--- config.mk ---
export PLATFORM = ihp-sg13g2
export DESIGN_NAME = approx_seq_divider
export DESIGN_NICKNAME = d
export VERILOG_FILES = /design/src/rtl/approx_seq_divider.sv
export SDC_FILE = /design/constraint.sdc
export NUM_CORES = 1
export LEC_CHECK = 0
export ABC_AREA = 1
export BUFFER_PORTS_ARGS = -buffer_cell sg13g2_buf_1
export CORE_MARGIN = 20
export CORE_UTILIZATION = 61
export DETAILED_ROUTE_END_ITERATION = 6
export GPL_TIMING_DRIVEN = 0
export HOLD_SLACK_MARGIN = 0.1
export MAX_ROUTING_LAYER = Metal4
export PLACE_DENSITY = 0.87
export SLEW_MARGIN = 5
export SYNTH_ARGS = -nofsm -noshare
export SYNTH_HDL_FRONTEND = slang
export SYNTH_SLANG_ARGS = --single-unit
--- constraint.sdc ---
create_clock -name clk -period 5.2 [get_ports clk]
set_input_delay 0.26 -clock clk [delete_from_list [all_inputs] [get_ports clk]]
set_output_delay 0.26 -clock clk [all_outputs]
set_load 0.05 [all_outputs]
--- src/rtl/approx_seq_divider.sv ---
// Iterative restoring divider, 2W/W -> W quotient + W remainder, one quotient bit per clock.
// Define APPROX_DIV_EN to build the low APPROX_COLS subtractor columns from the approximate cell.
module approx_seq_divider #(
    parameter int W           = 8,
    parameter int APPROX_COLS = 2
) (
    input  logic           clk,
    input  logic           rst,
    input  logic           in_valid,
    output logic           in_ready,
    input  logic [2*W-1:0] n,
    input  logic [W-1:0]   d,
    output logic           out_valid,
    input  logic           out_ready,
    output logic [W-1:0]   q,
    output logic [W-1:0]   r,
    output logic           ovf,
    output logic           dbz
);

`ifdef APPROX_DIV_EN
    localparam bit APPROX_ON = 1'b1;
`else
    localparam bit APPROX_ON = 1'b0;
`endif
    localparam int ACOLS = !APPROX_ON ? 0 : ((APPROX_COLS > W) ? W : APPROX_COLS);
    localparam int IW    = (W > 2) ? $clog2(W) : 1;

    typedef enum logic [1:0] {IDLE, CALC, DONE} state_t;

    state_t        state;
    logic [W-1:0]  rem;
    logic [W-1:0]  n_lo;
    logic [W-1:0]  div;
    logic [W-1:0]  q_work;
    logic [IW-1:0] idx;

    logic          qbit;
    logic [W-1:0]  rem_next;

    // One restoring step: {quotient bit, next partial remainder} for P = {R, n[i]}.
    function automatic logic [W:0] sub_step(input logic [W:0] p, input logic [W-1:0] y);
        logic [W-1:0] diff;
        logic [W:0]   bor;
        logic         qb;
        diff   = '0;
        bor    = '0;
        for (int j = 0; j < W; j++) begin
            if (j < ACOLS) begin
                diff[j]  = 1'b0;
                bor[j+1] = ~p[j] & ~bor[j];
            end else begin
                diff[j]  = p[j] ^ y[j] ^ bor[j];
                bor[j+1] = (~p[j] & y[j]) | (~(p[j] ^ y[j]) & bor[j]);
            end
        end
        qb = p[W] | ~bor[W];
        return {qb, qb ? diff : p[W-1:0]};
    endfunction

    always_comb begin
        {qbit, rem_next} = sub_step({rem, n_lo[idx]}, div);
    end

    always_ff @(posedge clk or posedge rst) begin
        if (rst) begin
            state     <= IDLE;
            in_ready  <= 1'b1;
            out_valid <= 1'b0;
            q         <= '0;
            r         <= '0;
            ovf       <= 1'b0;
            dbz       <= 1'b0;
            rem       <= '0;
            n_lo      <= '0;
            div       <= '0;
            q_work    <= '0;
            idx       <= '0;
        end else begin
            case (state)
                IDLE: begin
                    if (in_valid) begin
                        n_lo     <= n[W-1:0];
                        div      <= d;
                        rem      <= n[2*W-1:W];
                        idx      <= IW'(W - 1);
                        q_work   <= '0;
                        in_ready <= 1'b0;
                        dbz      <= (d == '0);
                        ovf      <= (d != '0) && (n[2*W-1:W] >= d);
                        if (d == '0) begin
                            q         <= '1;
                            r         <= n[W-1:0];
                            out_valid <= 1'b1;
                            state     <= DONE;
                        end else begin
                            state <= CALC;
                        end
                    end
                end
                CALC: begin
                    rem    <= rem_next;
                    q_work <= {q_work[W-2:0], qbit};
                    idx    <= idx - 1'b1;
                    // Results are published only on the final iteration edge.
                    if (idx == '0) begin
                        q         <= {q_work[W-2:0], qbit};
                        r         <= rem_next;
                        out_valid <= 1'b1;
                        state     <= DONE;
                    end
                end
                DONE: begin
                    if (out_ready) begin
                        out_valid <= 1'b0;
                        in_ready  <= 1'b1;
                        state     <= IDLE;
                    end
                end
                default: state <= IDLE;
            endcase
        end
    end

endmodule

==> results_dict.tcl <==
set metrics [dict create \
    outcome "finished, final reports clean" \
    critPathKind "reg -> reg" \
    dp_hpwl_um 8570 \
    cp_max_fo 8 \
    powerDensity_nw_per_um2 327 \
    tns_ps 0 \
    startpoint_type "flip-flop" \
    worstHoldPathType "in -> reg" \
    worst_slew_pin_slew_ps 318 \
    clock_latency_ps 240 \
    io_buffers 47 \
    dr.pass1.iters 4 \
    vias 2611 \
    drive_gt1_frac 0.0706 \
    cp.arrival_ps 2210 \
    wire_per_inst_um 25.1 \
    areaGrowthSynthToFinish_pct 11.5 \
    finalSetupViolCount 0 \
    syn_area_um2 5280 \
    period_minus_slack_ps 2100 \
    numCtsBuffers 9 \
    seq_area_um2 2740 \
    clock-sinks 56 \
    cts_hold_buf 0 \
    grt_pass1_wl_um 16900 \
    die_area_um2 17700 \
    drv_fanout 0 \
    die_y_um 133 \
    ioPinCount 48 \
    drv_slew 0 \
    fin_skew_ps 8.01 \
    dp.cells 416 \
    drc 0 \
    peakVddDrop_mv 3.13 \
    path_clk_slew_ps 60 \
    rsz0062_at_grt "no" \
    root_buffer "buf_4" \
    max_clock_freq_mhz 476 \
    netlist_instances 350 \
    overflow 0 \
    yosysWarnings 1 \
    antennaDiodeCount 0 \
    slew_headroom 0.873 \
    grt_max_degree 9 \
    n_tap_cell 0 \
    wirelength_um 10700 \
    p_leak_nw 167 \
    grt.total_usage 0.119 \
    final_common_cell "buf_1" \
    cts_resized 0 \
    ant_nets 0 \
    rows 23 \
    vias_per_cell 6.14 \
    grt_pass1_vias 2622 \
    seq_area_frac_synth 0.520 \
    pre_cts_ws_ps 3150 \
    cts_tree "done" \
    grt_antenna_before_repair 0 \
    finalCoreUtilization 0.731 \
    fillers 371 \
    syn_avg_cell_area_um2 15.1 \
    drt-initial-drc-count 182 \
    ctsLongestPathBuffers 2 \
    fin_ws_ps 3100 \
    cp-end-kind "flip-flop" \
    cts_setup_buffers 0 \
    synth-seq-cells 56 \
    nNetsFinal 455 \
    final_cell_mix "76 x buf_1, 56 x dfrbpq_1, 54 x nand2_1, 51 x nor2_1, 34 x inv_1" \
    core_area_um2 8050 \
    crit_required_ps 5310 \
    die_x_um 133 \
    multi_input_area_um2 2250 \
    synth_nets 378 \
    synth_cell_types 22 \
    maxCapViolations 0 \
    period_share 0.404 \
    gp_congestion 0.611 \
    finalHoldViolations 0 \
    cts.htree.levels 3 \
    final_cells 425 \
    initial_utilization 0.656 \
]
## flip-flops by register name (all words and copies together), names as in the netlist
| name | count |
|---|---|
| dbz | 1 |
| div | 8 |
| idx | 3 |
| in_ready | 1 |
| n_lo | 8 |
| out_valid | 1 |
| ovf | 1 |
| q | 8 |
| q_work | 7 |
| r | 8 |
| rem | 8 |
| state | 2 |
## critical path, stage by stage, from the launching register on
cell and delay [ps]:
dfrbpq_1 280, inv_4 70, nand2_1 50, a21oi_1 70, nor2_2 90, nand4_1 180
nand2_2 80, nand2_2 50, nand2_2 50, nand2_2 50, nand2_2 50, nand2_2 60
nand2_2 50, nand2_2 50, nand2_2 50, nand2_2 50, nand2_2 50, nand2_2 50
nand2_2 50, nand2_2 70, nor2_2 180, nand2_1 100, nand2_1 100, nor2b_1 50
nor2_1 60
## kinds of logic after synthesis
kind of cell	Yosys count	synth area share
AND/OR/NAND/NOR	153	0.234
AO/OA/AOI/OAI	76	0.140
flip-flops	56	0.520
buffers and inverters	47	0.0536
XOR/XNOR	13	0.0357
multiplexers	5	0.0172
## stage by stage
step	power, mW	hold slack, ps	area, um^2
4_1_cts	1.92	181	5890
5_1_grt	2.03	175	5890
6_report	1.92	191	5890
3_3_place_gp	1.71	278	5620
3_5_place_dp	1.77	284	5760
2_1_floorplan	1.54	268	5280
## path summary, 6_finish.rpt
| check | from | end | slack [ps] | cells after the start |
|---|---|---|---|---|
| max reg2reg | idx[2] | r[6] | 3100 | 24 |
| min | out_ready | state[1] | 190 | 2 |
| max in group asynchronous | rst | q_work[1] | 4130 | 5 |
| min reg2reg | q[5] | q[5] | 300 | 2 |
| max | idx[2] | r[6] | 3100 | 24 |
| min in group asynchronous | rst | r[2] | 480 | 3 |
## where the power goes
part | total (mW) | switching, mW | internal [mW]
sequential | 0.960 | 0.0882 | 0.871
combinational | 0.810 | 0.534 | 0.276
clock | 0.154 | 0.0901 | 0.0640
total | 1.92 | 0.712 | 1.21
## routing by layer
metal	vias to the layer above	global-route usage	routed length, um
Metal3	85	0.125	4490
Metal2	1201	0.231	5790
Metal4	0	0	384
Metal1	1325	-	-
Metal5	-	-	0
## cell type report
cell class | count | share of cell area
sequential | 56 | 0.466
multi-input combinational | 247 | 0.383
timing repair buffer | 66 | 0.0813
inverter | 37 | 0.0357
clock buffer | 9 | 0.0222
buffer | 10 | 0.0123
## Yosys cell counts
master / count / area [um^2]
nand2_1: 54 / 392
a21oi_1: 30 / 272
mux2_1: 5 / 90.7
buf_1: 10 / 72.6
nor3_1: 1 / 9.07
nor2_2: 3 / 32.7
a221oi_1: 2 / 29.0
dfrbpq_1: 56 / 2740
a21oi_2: 1 / 14.5
a22oi_1: 3 / 32.5
nor2b_1: 14 / 127
inv_4: 1 / 10.9
nand4_1: 3 / 32.7
nand2_2: 14 / 152
a21o_1: 8 / 102
xnor2_1: 13 / 189
nor2_1: 51 / 370
nand2b_1: 8 / 72.6
o21ai_1: 32 / 290
inv_1: 34 / 185
inv_2: 2 / 14.5
nand3_1: 5 / 45.4
Power figures use the tool's default switching activity.
